$ cat config.mk
export PLATFORM = asap7
export DESIGN_NAME = mod_div_pow2
export DESIGN_NICKNAME = d
export VERILOG_FILES = /design/src/rtl/mod_div_pow2.sv
export SDC_FILE = /design/constraint.sdc
export NUM_CORES = 1
export LEC_CHECK = 0
export BUFFER_PORTS_ARGS = -buffer_cell BUFx2_ASAP7_75t_R
export CAP_MARGIN = 20
export CELL_PAD_IN_SITES_DETAIL_PLACEMENT = 1
export CELL_PAD_IN_SITES_GLOBAL_PLACEMENT = 2
export CORE_ASPECT_RATIO = 0.6
export CORE_MARGIN = 0.75
export CORE_UTILIZATION = 35
export CORNER = BC
export CTS_CLUSTER_DIAMETER = 25
export DETAILED_ROUTE_END_ITERATION = 6
export HOLD_SLACK_MARGIN = 3.0
export PLACE_DENSITY = 0.76
export SLEW_MARGIN = 10
export SYNTH_ARGS = -nofsm -noshare
export SYNTH_HDL_FRONTEND = slang
export SYNTH_SLANG_ARGS = --single-unit
$ cat constraint.sdc
# times in ps, capacitances in fF
create_clock -name iClk -period 390 [get_ports iClk]
set_input_delay 0 -clock iClk [delete_from_list [all_inputs] [get_ports iClk]]
set_output_delay 0 -clock iClk [all_outputs]
set_load 0.5 [all_outputs]
$ cat src/rtl/mod_div_pow2.sv
// mod_div_pow2: sequential modular divide-by-power-of-two.
// Computes oData = iData * 2^(-iShift) mod iMod (iMod odd) by repeated
// modular halving, with valid/ready handshakes on both sides.
// Optional build macro MOD_DIV_POW2_RADIX4_EN: two chained halvings per
// RUN cycle (divide by 4) while at least two steps remain.
module mod_div_pow2 #(
  parameter int BITWIDTH = 32,
  parameter int SHIFTW   = 6
) (
  input  logic                iClk,
  input  logic                iRstN,
  input  logic                iValid,
  output logic                oReady,
  input  logic [BITWIDTH-1:0] iData,
  input  logic [BITWIDTH-1:0] iMod,
  input  logic [SHIFTW-1:0]   iShift,
  output logic                oValid,
  input  logic                iReady,
  output logic [BITWIDTH-1:0] oData
);

  typedef enum logic [1:0] {
    IDLE,
    RUN,
    DONE
  } state_t;

  state_t              state_q, state_d;
  logic [BITWIDTH-1:0] data_q, data_d;
  logic [BITWIDTH-1:0] mod_q, mod_d;
  logic [SHIFTW-1:0]   count_q, count_d;

  // One modular halving: odd values get M added first so the sum is even;
  // the sum keeps its carry bit so the shift cannot lose the top bit.
  function automatic logic [BITWIDTH-1:0] halve(input logic [BITWIDTH-1:0] x,
                                                input logic [BITWIDTH-1:0] m);
    logic [BITWIDTH:0] sum;
    sum = {1'b0, x} + (x[0] ? {1'b0, m} : {(BITWIDTH+1){1'b0}});
    return sum[BITWIDTH:1];
  endfunction

  // State, operand, modulus and remaining-step registers.
  always_ff @(posedge iClk or negedge iRstN) begin
    if (!iRstN) begin
      state_q <= IDLE;
      data_q  <= '0;
      mod_q   <= '0;
      count_q <= '0;
    end else begin
      state_q <= state_d;
      data_q  <= data_d;
      mod_q   <= mod_d;
      count_q <= count_d;
    end
  end

  // Next-state, datapath update and handshake outputs.
  always_comb begin
    state_d = state_q;
    data_d  = data_q;
    mod_d   = mod_q;
    count_d = count_q;
    oReady  = 1'b0;
    oValid  = 1'b0;
    oData   = '0;
    case (state_q)
      IDLE: begin
        oReady = iRstN;
        if (iValid) begin
          data_d  = iData;
          mod_d   = iMod;
          count_d = iShift;
          state_d = (iShift != '0) ? RUN : DONE;
        end
      end
      RUN: begin
`ifdef MOD_DIV_POW2_RADIX4_EN
        if (count_q > SHIFTW'(1)) begin
          data_d  = halve(halve(data_q, mod_q), mod_q);
          count_d = count_q - SHIFTW'(2);
          if (count_q == SHIFTW'(2)) begin
            state_d = DONE;
          end
        end else begin
          data_d  = halve(data_q, mod_q);
          count_d = '0;
          state_d = DONE;
        end
`else
        data_d  = halve(data_q, mod_q);
        count_d = count_q - SHIFTW'(1);
        if (count_q <= SHIFTW'(1)) begin
          state_d = DONE;
        end
`endif
      end
      DONE: begin
        oValid = 1'b1;
        oData  = data_q;
        if (iReady) begin
          state_d = IDLE;
        end
      end
      default: begin
        state_d = IDLE;
      end
    endcase
  end

endmodule

Word-level counts from Yosys, hierarchy flattened
Index checks and enable logic that the tools add are counted.

Bits in registers: 72. Latch bits: 0. RAM bits: 0. Memory bits (read-only): 0. Logic and storage cells: 31. Memories kept: 0.

Add/subtract/negate cells: 2. $mul: 0. Div/mod/pow operators: 0. Order comparisons: 1. Equal/unequal tests: 5. Shift operators: 0. Multiplexer cells: 13. Bitwise logic cells: 0. Reduce and logical (&&, ||, !) cells: 6.

Operator list (count): $mux 32 (3); $pmux 32 s2 (1); $add 32x32->33 (1); $pmux 6 s2 (1); $mux 2 (4); $le 6x1->1 const B (1); $mux 6 (1); $ne 2x2->1 const B (3); $pmux 2 s3 (1); $reduce_bool 6->1 (1); $sub 6x1->6 const B (1); $reduce_and 2->1 (2); $reduce_and 3->1 (1); $eq 2x1->1 const B (1); $eq 2x2->1 const B (1); $logic_not 2->1 (1); $mux 1 (2); $reduce_bool 2->1 (1).

Longest topological paths before layout
Gate-level depths: netlist of run 1.

Word-level depth: 4. Gate-level depth with buffers: 15.

Worst setup path after synthesis of run 1
OpenSTA, ideal clock, no wires.

Kind: register to register. From: register data_q[0]. To: register data_q[19]. Arrival: 374.8 ps. Required time: 375.2 ps. Setup slack: 0.5 ps. Cell stages (with the launch flop): 16. Buffers on the path: 4. Period minus slack after synthesis: 389.5 ps. Cell sequence: DFFASRHQNx1 -> BUFx3 -> BUFx3 -> BUFx2 -> BUFx2 -> OR2x2 -> FAx1 -> INVx1 -> AO21x1 -> AO221x1 -> AO21x1 -> AO221x1 -> AO21x1 -> NAND2x1 -> XNOR2x2 -> OA211x2.

Cells in the longest elaborated chain, start to end: 3.

Ends and longest elaborated chain: from (decl) (RTL line 29) `logic [BITWIDTH-1:0] data_q, data_d;`; from (signal assigned) (RTL line 51) `data_q <= data_d;`; $mux 32 (RTL line 38) `sum = {1'b0, x} + (x[0] ? {1'b0, m} : {(BITWIDTH+1){1'b0}});`; $add 32x32->33 * (RTL line 38); $pmux 32 s2 * (RTL line 66) `case (state_q)`.

Every way passes the cells marked *; elsewhere a longest branch is shown, timed or not. A chain may end at the register's enable or synchronous reset.

Worst setup path in the final report of run 1
From: register data_q[0]. To: register data_q[23].

Same word-level chain as after synthesis.

==> results of run 1 <==
[cell usage after synthesis (all sizes together)]
| library cell | count | share of area |
|---|---|---|
| NAND2 | 32 | 0.025 |
| XOR2 | 3 | 0.0044 |
| OR5 | 16 | 0.017 |
| MAJ | 18 | 0.021 |
| AO31 | 2 | 0.0042 |
| AOI211 | 1 | 0.0016 |
| AO221 | 15 | 0.020 |
| OA22 | 3 | 0.0040 |
| AND3 | 66 | 0.052 |
| OR3 | 41 | 0.033 |
| TIEHI | 1 | 0.00040 |
| OA21 | 68 | 0.063 |
| OR4 | 27 | 0.025 |
| XNOR2 | 68 | 0.10 |
| NAND3 | 2 | 0.0029 |
| INV | 73 | 0.029 |
| OA31 | 2 | 0.0040 |
| NOR2 | 75 | 0.059 |
| AOI22 | 2 | 0.0026 |
| DFFASRHQN | 72 | 0.25 |
| OA211 | 14 | 0.015 |
| NOR3 | 3 | 0.0044 |
| AOI21 | 25 | 0.026 |
| OAI21 | 11 | 0.012 |
| OR2 | 43 | 0.034 |
| OA33 | 4 | 0.0053 |
| AO22 | 9 | 0.011 |
| AO32 | 6 | 0.0063 |
| AO21 | 88 | 0.070 |
| AND2 | 32 | 0.025 |
| AND4 | 7 | 0.0065 |
| OAI22 | 4 | 0.0053 |
| FA | 1 | 0.0019 |
| OA222 | 1 | 0.0016 |
| BUF | 86 | 0.060 |
[cells by family after synthesis]
family	Yosys count	synth area share
AOI/OAI and AO/OA	255	0.2510
other	1	0.0003966
and+or+nand+nor	344	0.2849
xor gates and xnor gates	71	0.1039
DFF	72	0.2475
buffers and inverters	159	0.08909
adders and majority gates	19	0.02327
[layout by cell type (no fill, tap or decap), types with 5 or more instances in the layout]
cell type                  n
BUFx2_ASAP7_75t_R        314
AO21x1_ASAP7_75t_R        88
NOR2x1_ASAP7_75t_R        75
INVx1_ASAP7_75t_R         73
DFFASRHQNx1_ASAP7_75t_R   72
TIEHIx1_ASAP7_75t_R       72
OA21x2_ASAP7_75t_R        68
AND3x1_ASAP7_75t_R        65
XNOR2x2_ASAP7_75t_R       63
OR2x2_ASAP7_75t_R         43
OR3x1_ASAP7_75t_R         41
NAND2x1_ASAP7_75t_R       32
AND2x2_ASAP7_75t_R        32
OR4x1_ASAP7_75t_R         27
AOI21x1_ASAP7_75t_R       25
MAJx2_ASAP7_75t_R         18
OR5x1_ASAP7_75t_R         16
AO221x1_ASAP7_75t_R       15
OA211x2_ASAP7_75t_R       14
OAI21x1_ASAP7_75t_R       11
BUFx3_ASAP7_75t_R         10
AO22x1_ASAP7_75t_R         9
BUFx8_ASAP7_75t_R          9
AND4x1_ASAP7_75t_R         7
AO32x1_ASAP7_75t_R         6
XNOR2x1_ASAP7_75t_R        5
[metal layers]
metal	global-route usage	vias up	wire [µm]
M2	0.2975	5725	1583
M4	0.02786	78	257
M3	0.1933	507	1415
M5	0.01629	0	54
M6	0	0	0
M1	-	3767	-
M7	0	-	0
[timing repair]
action / CTS / global route
hold buffers: 207 / 0
endpoints found under the hold margin: 144 / 0
resized for setup: 0 / 0
[worst register-to-register path, delay by kind of cell, from the launching register on]
kind                   cells  stage delay (ps)
AOI/OAI and AO/OA          6              151
buffers and inverters      2               62
DFF                        1               49
and+or+nand+nor            2               66
[through the flow]
stage	hold slack, ps	utilization	cells	area (µm²)	total power (µW)
after global routing	3.961	0.4437	1349	137.2	4235
after global placement	14.77	0.3844	1126	118.8	3661
after CTS	3.252	0.4437	1349	137.2	4070
final	5.872	0.4437	1349	137.2	4081
after floorplan	-16.90	-	992	113.4	3394
after detailed placement	14.90	0.3844	1126	118.8	3665
[state kept, by name, summed over array words and instances, names as in the netlist]
name and count:
count_q 6, data_q 32, mod_q 32, state_q 2
[power by group through the flow]
stage	registers (µW)	clock network, µW	logic, µW
after floorplan	607	0	2790
after global placement	860	0	2800
after detailed placement	861	0	2800
after CTS	856	269	2950
after global routing	878	279	3080
final	858	265	2960
[cell type report]
cell class / count / share of cell area
tie cells: 72 / 0.02296
multi-input cells: 689 / 0.5333
repair buffers: 327 / 0.1765
clock inverters: 7 / 0.01222
inverters: 73 / 0.02328
well taps: 100 / 0.02126
clock buffers: 9 / 0.01148
flip-flops and latches: 72 / 0.1990
[path summary, 6_finish.rpt]
check	cells past startpoint	endpoint	from
worst max-delay path	10	data_q[23]	data_q[0]
worst min-delay path	5	data_q[15]	iData[15]
worst max register to register	10	data_q[23]	data_q[0]
worst min register to register	1	count_q[2]	count_q[2]
max in group asynchronous	4	mod_q[21]	iRstN
min in group asynchronous	4	data_q[21]	iRstN
==> impl_metrics.sql, run 1 <==
INSERT INTO impl_metrics (metric_group, metric, value, unit) VALUES
('run_status', 'status', 'complete, no violations', ''),
('cells_and_area', 'final_net_count', '1319', ''),
('synthesis', 'synth_area_per_cell', '0.1198', 'µm²'),
('timing', 'worst_case_headroom_to_the_max_slew_limit', '0.4583', ''),
('pwr', 'switching_share', '0.4493', ''),
('clock_network', 'ctsLongestPathBuffers', '2', ''),
('clock_network', 'cts_tree', 'done', ''),
('global_route', 'sum_of_overflow_across_all_layers_after_global_routing', '0', ''),
('timing', 'finalMaxSlewViolations', '0', ''),
('cells_and_area', 'final_layout_size_suffix_gt1_frac', '0.4780', ''),
('detailed_routing', 'detail_route.iter0.violations', '230', ''),
('synthesis', 'synthCells', '921', ''),
('pwr', 'power.share.combinational', '0.725', ''),
('worst_setup_path', 'crit_fanout', '34', ''),
('detailed_routing', 'postRouteWirelength', '3311', 'µm'),
('worst_setup_path', 'category_of_cells_accounting_for_the_largest_share_of_critical_path_delay', 'compound AO/OA/AOI/OAI gates', ''),
('clock_network', 'cts_setup_buffers', '0', ''),
('clock_network', 'cts-htree-levels', '3', ''),
('synthesis', 'postSynthRegisterBits', '72', ''),
('run', 'timing.max_cap.violations', '0', ''),
('pwr', 'power.density', '29760', 'nW/µm²'),
('detailed_routing', 'vias_per_cell', '7.470', ''),
('worst_setup_path', 'critical_path_at', '373', 'ps'),
('worst_setup_path', 'timing.reg2reg.setup_slack', '56', 'ps'),
('global_route', 'grt_max_degree', '49', ''),
('worst_setup_path', 'critPathRequiredTime', '429', 'ps'),
('timing', 'clock_skew', '3.476', 'ps'),
('die', 'num_rows', '50', ''),
('placement', 'pre_cts_slack', '72.17', 'ps'),
('global_route', 'grt.total_usage', '0.1096', ''),
('detailed_routing', 'wire_per_inst', '2.454', 'µm'),
('worst_setup_path', 'endpoint_kind', 'flip-flop', ''),
('detailed_routing', 'vias', '10077', ''),
('pwr', 'switchingPower', '1834', 'µW'),
('pwr', 'worst_vdd_drop', '6.263', 'mV'),
('clock_network', 'clock-sinks', '72', ''),
('die', 'floorplan.io_pins', '108', ''),
('pwr', 'p_int', '2248', 'µW'),
('global_route', 'first_global_vias', '9227', ''),
('timing', 'layout_setup_ws', '55.99', 'ps'),
('detailed_routing', 'ant_nets', '0', ''),
('die', 'die_x', '24.42', 'µm'),
('timing', 'final_hold_viol_count', '0', ''),
('worst_setup_path', 'crit_path_top_delay_cell', 'DFFASRHQNx1_ASAP7_75t_R', ''),
('worst_setup_path', 'timing.critical_path.cells', 'BUFx6f > BUFx6f > OR2x2 > OR3x1 > OA211x2 > OA21x2 > OA211x2 > AO21x1 > OA211x2 > OA211x2', ''),
('cells_and_area', 'multi_input_area', '73.15', 'µm²'),
('synthesis', 'synthesis.yosys.warnings', '1', ''),
('placement', 'io_buffer_count', '107', ''),
('timing', 'grt_setup_unrepaired', 'no', ''),
('clock_network', 'clkSlewWorstSetupHoldPaths', '15', 'ps'),
('timing', 'setup_tns', '0', 'ps'),
('synthesis', 'synth-seq-area-share', '0.2475', ''),
('die', 'die_ht', '15.25', 'µm'),
('synthesis', 'mappedNetlistArea', '110.3', 'µm²'),
('cells_and_area', 'diodes', '0', ''),
('cells_and_area', 'regArea', '27.29', 'µm²'),
('timing', 'max_freq', '2994', 'MHz'),
('pwr', 'p_leak', '0.08021', 'µW'),
('synthesis', 'synth_cell_type_count', '39', ''),
('placement', 'finalWeightedCongestion', '0.5664', ''),
('die', 'start_util', '0.3568', ''),
('timing', 'final_min_period_over_clock_period', '0.8564', ''),
('cells_and_area', 'fill_cells', '2197', ''),
('pwr', 'clkPwrFrac', '0.065', ''),
('worst_setup_path', 'critical_path_class', 'reg2reg', ''),
('global_route', 'first_pass_grt_wire_length', '5029', 'µm'),
('detailed_routing', 'drc', '0', ''),
('worst_setup_path', 'crit_buf_inv', '2', ''),
('clock_network', 'root_buffer', 'BUFx8_ASAP7_75t_R', ''),
('pwr', 'pwr-share-seq', '0.210', ''),
('worst_setup_path', 'max_stage_delay', '49', 'ps'),
('placement', 'hpwl', '2308', 'µm'),
('detailed_routing', 'firstDrtPassIters', '4', ''),
('worst_setup_path', 'path_common_cell', 'OA211x2_ASAP7_75t_R', ''),
('clock_network', 'clock_latency', '45', 'ps'),
('clock_network', 'cts_buffers', '9', ''),
('timing', 'finalSetupViolCount', '0', ''),
('cells_and_area', 'area_growth', '24.35', '%'),
('timing', 'worst-slew-pin-transition', '173.3', 'ps'),
('worst_setup_path', 'critical_path.startpoint_type', 'flip-flop', ''),
('timing', 'layout_min_cycle_time', '334.0', 'ps'),
('die', 'die_footprint', '372.4', 'µm²'),
('die', 'coreArea', '309.1', 'µm²'),
('worst_hold_path', 'hold_class', 'in2reg', '');
Note: power is estimated with default switching activity, not from simulation.
==> run 2, diff against run 1 <==
==> constraint.sdc (replaced) <==
# times in ps, capacitances in fF
create_clock -name iClk -period 390 [get_ports iClk]
set_input_delay 0 -clock iClk [delete_from_list [all_inputs] [get_ports iClk]]
set_output_delay 0 -clock iClk [all_outputs]
set_load 10 [all_outputs]
==> run 2 against run 1 <==
Effect of this change:
- die area is the same
- critical path depth is the same
- count of clock-buffer cells in the layout grew 1
- design area shrank 0.70%
- sequential power is essentially flat
- sequential cell count is the same
- clock power is essentially flat
- worst setup slack gained 10 ps
==> impl_metrics.sql, run 2 (synthesis gave the netlist of run 1 again) <==
INSERT INTO impl_metrics (metric_group, metric, value, unit) VALUES
('run_status', 'status', 'complete, no violations', ''),
('pwr', 'p_leak', '0.08021', 'µW'),
('worst_setup_path', 'critical_path_class', 'reg2reg', ''),
('detailed_routing', 'drc', '0', ''),
('worst_setup_path', 'critPathRequiredTime', '430', 'ps'),
('pwr', 'power.density', '30790', 'nW/µm²'),
('worst_setup_path', 'critical_path_at', '364', 'ps'),
('die', 'coreArea', '309.1', 'µm²'),
('cells_and_area', 'fill_cells', '2182', ''),
('worst_setup_path', 'timing.critical_path.cells', 'BUFx6f > BUFx3 > OR2x2 > OA33x2 > OA211x2 > OR2x2 > OA21x2 > OR4x1 > OA211x2 > AO32x1', ''),
('cells_and_area', 'final_layout_size_suffix_gt1_frac', '0.4767', ''),
('die', 'die_footprint', '372.4', 'µm²'),
('die', 'start_util', '0.3568', ''),
('cells_and_area', 'most_common_library_cell_in_the_layout_ignoring_fill_and_taps', 'BUFx2_ASAP7_75t_R', ''),
('die', 'die_x', '24.42', 'µm'),
('timing', 'layout_min_cycle_time', '323.7', 'ps'),
('global_route', 'first_pass_grt_wire_length', '5054', 'µm'),
('worst_hold_path', 'hold_class', 'in2reg', ''),
('cells_and_area', 'diodes', '0', ''),
('timing', 'finalMaxSlewViolations', '0', ''),
('global_route', 'first_global_vias', '9267', ''),
('timing', 'worst-slew-pin-transition', '172.2', 'ps'),
('cells_and_area', 'finalNonFillerCells', '1346', ''),
('worst_setup_path', 'critical_path.startpoint_type', 'flip-flop', ''),
('clock_network', 'cts_setup_buffers', '0', ''),
('timing', 'fin_worst_hold_slack', '6.649', 'ps'),
('cells_and_area', 'multi_input_area', '73.15', 'µm²'),
('detailed_routing', 'detail_route.iter0.violations', '287', ''),
('placement', 'hpwl', '2337', 'µm'),
('cells_and_area', 'fin_util', '0.4406', ''),
('clock_network', 'cts_tree', 'done', ''),
('detailed_routing', 'firstDrtPassIters', '3', ''),
('clock_network', 'cts-htree-levels', '3', ''),
('timing', 'setup_tns', '0', 'ps'),
('cells_and_area', 'final_cell_mix', '311 x BUFx2_ASAP7_75t_R, 88 x AO21x1_ASAP7_75t_R, 75 x NOR2x1_ASAP7_75t_R', ''),
('timing', 'max_freq', '3089', 'MHz'),
('worst_setup_path', 'crit_path_top_delay_cell', 'DFFASRHQNx1_ASAP7_75t_R', ''),
('run', 'timing.max_cap.violations', '0', ''),
('cells_and_area', 'reg.largest.list', 'data_q x32, mod_q x32, count_q x6', ''),
('die', 'die_ht', '15.25', 'µm'),
('placement', 'io_buffer_count', '107', ''),
('timing', 'worst_case_headroom_to_the_max_slew_limit', '0.4620', ''),
('clock_network', 'root_buffer', 'BUFx8_ASAP7_75t_R', ''),
('worst_setup_path', 'max_stage_delay', '48', 'ps'),
('clock_network', 'clock_latency', '44', 'ps'),
('clock_network', 'ctsLongestPathBuffers', '2', ''),
('detailed_routing', 'wire_per_inst', '2.464', 'µm'),
('placement', 'numPlacedInstances', '1126', ''),
('cells_and_area', 'final_net_count', '1316', ''),
('cells_and_area', 'regArea', '27.29', 'µm²'),
('global_route', 'grt.total_usage', '0.1099', ''),
('detailed_routing', 'vias_per_cell', '7.489', ''),
('clock_network', 'clkSlewWorstSetupHoldPaths', '14', 'ps'),
('pwr', 'totalPowerFinal', '4193', 'µW'),
('worst_setup_path', 'endpoint_kind', 'flip-flop', ''),
('detailed_routing', 'postRouteWirelength', '3317', 'µm'),
('die', 'num_rows', '50', ''),
('pwr', 'worst_vdd_drop', '5.338', 'mV'),
('detailed_routing', 'ant_nets', '0', ''),
('detailed_routing', 'vias', '10080', ''),
('timing', 'grt_setup_unrepaired', 'no', ''),
('clock_network', 'clock-sinks', '72', ''),
('timing', 'final_hold_viol_count', '0', ''),
('placement', 'finalWeightedCongestion', '0.5694', ''),
('global_route', 'grt_max_degree', '51', ''),
('die', 'floorplan.io_pins', '108', ''),
('global_route', 'sum_of_overflow_across_all_layers_after_global_routing', '0', ''),
('worst_setup_path', 'crit_fanout', '47', ''),
('timing', 'clock_skew', '2.714', 'ps'),
('timing', 'final_min_period_over_clock_period', '0.8300', ''),
('timing', 'finalSetupViolCount', '0', ''),
('cells_and_area', 'area_growth', '23.48', '%'),
('clock_network', 'cts_buffers', '9', '');
-- run 2: metal layers --
| metal | GRT usage | wire, µm |
|---|---|---|
| M7 | 0 | 0 |
| M2 | 0.2955 | 1537 |
| M4 | 0.02733 | 288 |
| M3 | 0.1968 | 1438 |
| M6 | 0 | 0 |
| M5 | 0.01652 | 53 |
-- run 2: critical path, delay by kind of cell (launching register included) --
| family | cells | cell delay (ps) |
|---|---|---|
| flops | 1 | 48 |
| buf+inv | 2 | 65 |
| simple gates | 3 | 65 |
| compound gates | 5 | 128 |
-- run 2: layout make-up --
type / count / area share
Inverter: 73 / 0.02344
Sequential cell: 72 / 0.2004
Timing Repair Buffer: 324 / 0.1770
Tap cell: 100 / 0.02141
Clock inverter: 6 / 0.004282
Multi-Input combinational cell: 689 / 0.5371
Tie cell: 72 / 0.02312
Clock buffer: 10 / 0.01327
-- run 2: per-stage QoR --
stage | instance area [µm²] | worst slack (ps)
final | 136.2 | 66.29
after global routing | 136.2 | 57.29
after CTS | 136.2 | 68.97
after detailed placement | 118.9 | 72.62
after global placement | 118.9 | 72.90
after floorplan | 113.4 | 0.4524
-- run 2: path summary, 6_finish.rpt --
kind / endpoint / depth (start not counted) / slack [ps] / from
max: data_q[30] / 10 / 66 / data_q[0]
min: data_q[29] / 5 / 7 / iData[29]
max reg2reg: data_q[30] / 10 / 66 / data_q[0]
min reg2reg: count_q[2] / 1 / 51 / count_q[2]
max in group asynchronous: mod_q[5] / 4 / 341 / iRstN
min in group asynchronous: data_q[28] / 4 / 11 / iRstN
-- run 2: timing repair --
item / in CTS / in global routing
endpoints found under the hold margin: 104 / 0
resized for setup: 0 / 0
hold buffers: 204 / 0
-- run 2: where the power goes --
group / switching (µW) / internal, µW
sequential: 356 / 503
clock: 132 / 133
combinational: 1440 / 1620
==> run 3, diff against run 2 <==
Settings changed: ABC_AREA set to 1.
Clock period 390 ps to 290 ps, I/O delays scaled along.
==> run 3 against run 2 <==
Effect of this change:
- largest power group is now clock
- design area increased by 7.8%
- critical path type unchanged
- sequential cell count unchanged
- non-clock buffer count increased by 29
- power decreased by 83%
- highest routed layer unchanged
- sequential share of layout area decreased by 1.4 points
- area after synthesis increased by 3.3%
==> impl_metrics.sql, run 3 <==
INSERT INTO impl_metrics (metric_group, metric, value, unit) VALUES
('placement', 'placed_cell_area', '128.1', 'µm²'),
('global_route', 'grt.total_usage', '0.1123', ''),
('synthesis', 'synth_ff_type', 'DFFASRHQNx1_ASAP7_75t_R', ''),
('clock_network', 'root_buffer', 'BUFx8_ASAP7_75t_R', ''),
('timing', 'grt_setup_unrepaired', 'yes', ''),
('clock_network', 'cts_buffers', '9', ''),
('worst_hold_path', 'hold_class', 'in2reg', ''),
('die', 'die_ht', '15.47', 'µm'),
('timing', 'layout_min_cycle_time', '285.9', 'ps'),
('clock_network', 'cts_tree', 'done', ''),
('detailed_routing', 'wire_per_inst', '2.405', 'µm'),
('timing', 'max_freq', '3497', 'MHz'),
('global_route', 'gr-max-usage-layer', 'M2', ''),
('detailed_routing', 'vias_per_cell', '7.036', ''),
('detailed_routing', 'ant_nets', '0', ''),
('pwr', 'power.density', '4872', 'nW/µm²'),
('placement', 'io_buffer_count', '107', ''),
('cells_and_area', 'final_cell_mix', '321 x BUFx2_ASAP7_75t_R, 137 x NAND2x1_ASAP7_75t_R, 125 x NOR2x1_ASAP7_75t_R', ''),
('synthesis', 'postSynthRegisterBits', '72', ''),
('synthesis', 'synth-seq-area-share', '0.2397', ''),
('worst_setup_path', 'critical_path.startpoint_type', 'flip-flop', ''),
('cells_and_area', 'finish.instance_area', '146.8', 'µm²'),
('cells_and_area', 'area_growth', '28.91', '%'),
('timing', 'layout_setup_ws', '4.070', 'ps'),
('global_route', 'grt_max_degree', '68', ''),
('synthesis', 'synthCells', '960', ''),
('worst_setup_path', 'critical_path_class', 'reg2reg', ''),
('global_route', 'first_global_vias', '9659', ''),
('timing', 'finalMaxSlewViolations', '0', ''),
('synthesis', 'most_frequent_cells_after_synthesis', '143 x NAND2x1_ASAP7_75t_R, 134 x NOR2x1_ASAP7_75t_R, 113 x INVx1_ASAP7_75t_R, 110 x OAI21x1_ASAP7_75t_R, 105 x AOI21x1_ASAP7_75t_R', ''),
('run_status', 'status', 'complete, no violations', ''),
('cells_and_area', 'diodes', '0', ''),
('global_route', 'first_pass_grt_wire_length', '5285', 'µm'),
('detailed_routing', 'postRouteWirelength', '3533', 'µm'),
('synthesis', 'ys_top_cells_by_area', 'DFFASRHQNx1_ASAP7_75t_R 24%, OAI21x1_ASAP7_75t_R 11%, NAND2x1_ASAP7_75t_R 11%', ''),
('cells_and_area', 'finalNonFillerCells', '1469', ''),
('cells_and_area', 'reg.largest.list', 'data_q x32, mod_q x32, count_q x6', ''),
('global_route', 'globalRoutem4Util', '0.02919', ''),
('synthesis', 'synthMostInstantiatedCell', 'NAND2x1_ASAP7_75t_R', ''),
('die', 'die_x', '24.79', 'µm'),
('synthesis', 'synth.largest_area_cell', 'DFFASRHQNx1_ASAP7_75t_R', ''),
('synthesis', 'synth_area_per_cell', '0.1186', 'µm²'),
('cells_and_area', 'final_layout_size_suffix_gt1_frac', '0.3753', ''),
('timing', 'worst-slew-pin-transition', '124.5', 'ps'),
('clock_network', 'cts-htree-levels', '3', ''),
('die', 'num_rows', '51', ''),
('clock_network', 'clkSlewWorstSetupHoldPaths', '14', 'ps'),
('cells_and_area', 'final_net_count', '1438', ''),
('worst_setup_path', 'endpoint_kind', 'flip-flop', ''),
('cells_and_area', 'fill_cells', '2293', ''),
('detailed_routing', 'detail_route.iter0.violations', '119', ''),
('worst_setup_path', 'critical_path_at', '316', 'ps'),
('pwr', 'worst_vdd_drop', '2.689', 'mV'),
('die', 'start_util', '0.3554', ''),
('cells_and_area', 'fin_util', '0.4581', ''),
('synthesis', 'synth_cell_type_count', '35', ''),
('detailed_routing', 'drc', '0', ''),
('synthesis', 'synth.top_cell.area_share', '0.2397', ''),
('synthesis', 'synthesis.yosys.warnings', '1', ''),
('die', 'coreArea', '320.5', 'µm²'),
('die', 'die_footprint', '383.5', 'µm²'),
('clock_network', 'ctsLongestPathBuffers', '2', ''),
('detailed_routing', 'vias', '10336', ''),
('die', 'floorplan.io_pins', '108', ''),
('timing', 'finalSetupViolCount', '0', ''),
('synthesis', 'synth-async-reset-ratio', '1.000', ''),
('timing', 'worst_case_headroom_to_the_max_slew_limit', '0.6109', ''),
('timing', 'clock_skew', '3.450', 'ps'),
('global_route', 'gr-usage-m3', '0.1882', ''),
('global_route', 'sum_of_overflow_across_all_layers_after_global_routing', '0', ''),
('placement', 'finalWeightedCongestion', '0.5847', ''),
('run', 'timing.max_cap.violations', '0', ''),
('clock_network', 'clock_latency', '44', 'ps'),
('clock_network', 'clock-sinks', '72', ''),
('cells_and_area', 'most_common_library_cell_in_the_layout_ignoring_fill_and_taps', 'BUFx2_ASAP7_75t_R', ''),
('placement', 'numPlacedInstances', '1239', ''),
('worst_setup_path', 'critPathRequiredTime', '320', 'ps'),
('global_route', 'm2_usage', '0.3164', ''),
('placement', 'pre_cts_slack', '5.049', 'ps'),
('worst_setup_path', 'crit_fanout', '12', ''),
('detailed_routing', 'firstDrtPassIters', '3', ''),
('pwr', 'p_leak', '0.1002', 'µW'),
('timing', 'final_min_period_over_clock_period', '0.9860', ''),
('placement', 'hpwl', '2716', 'µm'),
('timing', 'final_hold_viol_count', '0', ''),
('synthesis', 'mappedNetlistArea', '113.9', 'µm²');
run 3: changes by cell type after synthesis, moves of 26 or more:
cell,before,now
AND2x2_ASAP7_75t_R,32,6
AO21x1_ASAP7_75t_R,88,26
AOI21x1_ASAP7_75t_R,25,105
BUFx2_ASAP7_75t_R,77,26
INVx1_ASAP7_75t_R,73,113
NAND2x1_ASAP7_75t_R,32,143
NOR2x1_ASAP7_75t_R,75,134
OAI21x1_ASAP7_75t_R,11,110
OR2x2_ASAP7_75t_R,43,1
OR3x1_ASAP7_75t_R,41,5
OR4x1_ASAP7_75t_R,27,0
XNOR2x2_ASAP7_75t_R,63,0
XOR2x2_ASAP7_75t_R,3,38
run 3: layout make-up:
cell class	count	area [µm²]	area share
Inverter	120	5.365	0.03655
Tie cell	72	3.149	0.02145
Tap cell	102	2.974	0.02026
Clock inverter	4	0.3499	0.002384
Multi-Input combinational cell	735	79.11	0.5389
Sequential cell	72	27.29	0.1859
Timing Repair Buffer	353	26.68	0.1817
Clock buffer	11	1.881	0.01281
run 3: power breakdown:
part	internal, µW	switching [µW]	leakage (µW)	total [µW]
clock	177	167	0.00190	343
sequential	283	0	0.00874	283
combinational	51.8	36.8	0.0896	88.7
run 3: worst paths after layout:
check                                start          to  slack (ps)  cells after the start
worst max-delay path             data_q[0]  data_q[16]           4                     11
worst min-delay path             iShift[3]  count_q[3]           5                      6
worst max register to register   data_q[0]  data_q[16]           4                     11
worst min register to register  count_q[4]  count_q[4]          38                      1
max in group asynchronous            iRstN  state_q[0]         235                      6
min in group asynchronous            iRstN  state_q[1]          12                      5
run 3: routing by layer:
metal | share of wire | routed length, µm
M7 | 0 | 0
M6 | 0 | 0
M5 | 0.017 | 59
M4 | 0.085 | 302
M3 | 0.42 | 1468
M2 | 0.48 | 1702
run 3: cells by family after synthesis:
| kind of cell | after synthesis | share of synthesized area |
|---|---|---|
| AOI/OAI and AO/OA | 315 | 0.3144 |
| and+or+nand+nor | 380 | 0.3161 |
| xor gates and xnor gates | 38 | 0.05351 |
| adders and majority gates | 2 | 0.002945 |
| buffers and inverters | 152 | 0.07297 |
| other | 1 | 0.0003841 |
| DFF | 72 | 0.2397 |
run 3: critical path: stages (launching register included):
cell,delay [ps]
DFFASRHQNx1_ASAP7_75t_R,49
BUFx6f_ASAP7_75t_R,21
BUFx6f_ASAP7_75t_R,20
OR3x1_ASAP7_75t_R,29
NAND2x1_ASAP7_75t_R,21
NOR2x1_ASAP7_75t_R,20
NAND2x1_ASAP7_75t_R,22
NOR2x1_ASAP7_75t_R,20
AOI21x1_ASAP7_75t_R,15
XOR2x2_ASAP7_75t_R,28
OAI21x1_ASAP7_75t_R,8
NAND2x1_ASAP7_75t_R,9
run 3: metrics by stage:
step | total power [µW] | hold WS, ps | setup TNS (ps)
2_1_floorplan | 299.9 | -16.90 | 0
5_1_grt | 736.9 | 3.239 | -7.414
4_1_cts | 717.7 | 3.009 | 0
3_5_place_dp | 333.1 | 16.52 | 0
6_report | 715.3 | 4.952 | 0
3_3_place_gp | 333.1 | 16.39 | 0
run 3: timing repair:
action | CTS | global route
endpoints found under the setup margin | 0 | 17
hold endpoints to repair | 144 | 1
hold buffers | 212 | 1
setup buffers | 0 | 2
gates resized for setup | 0 | 14
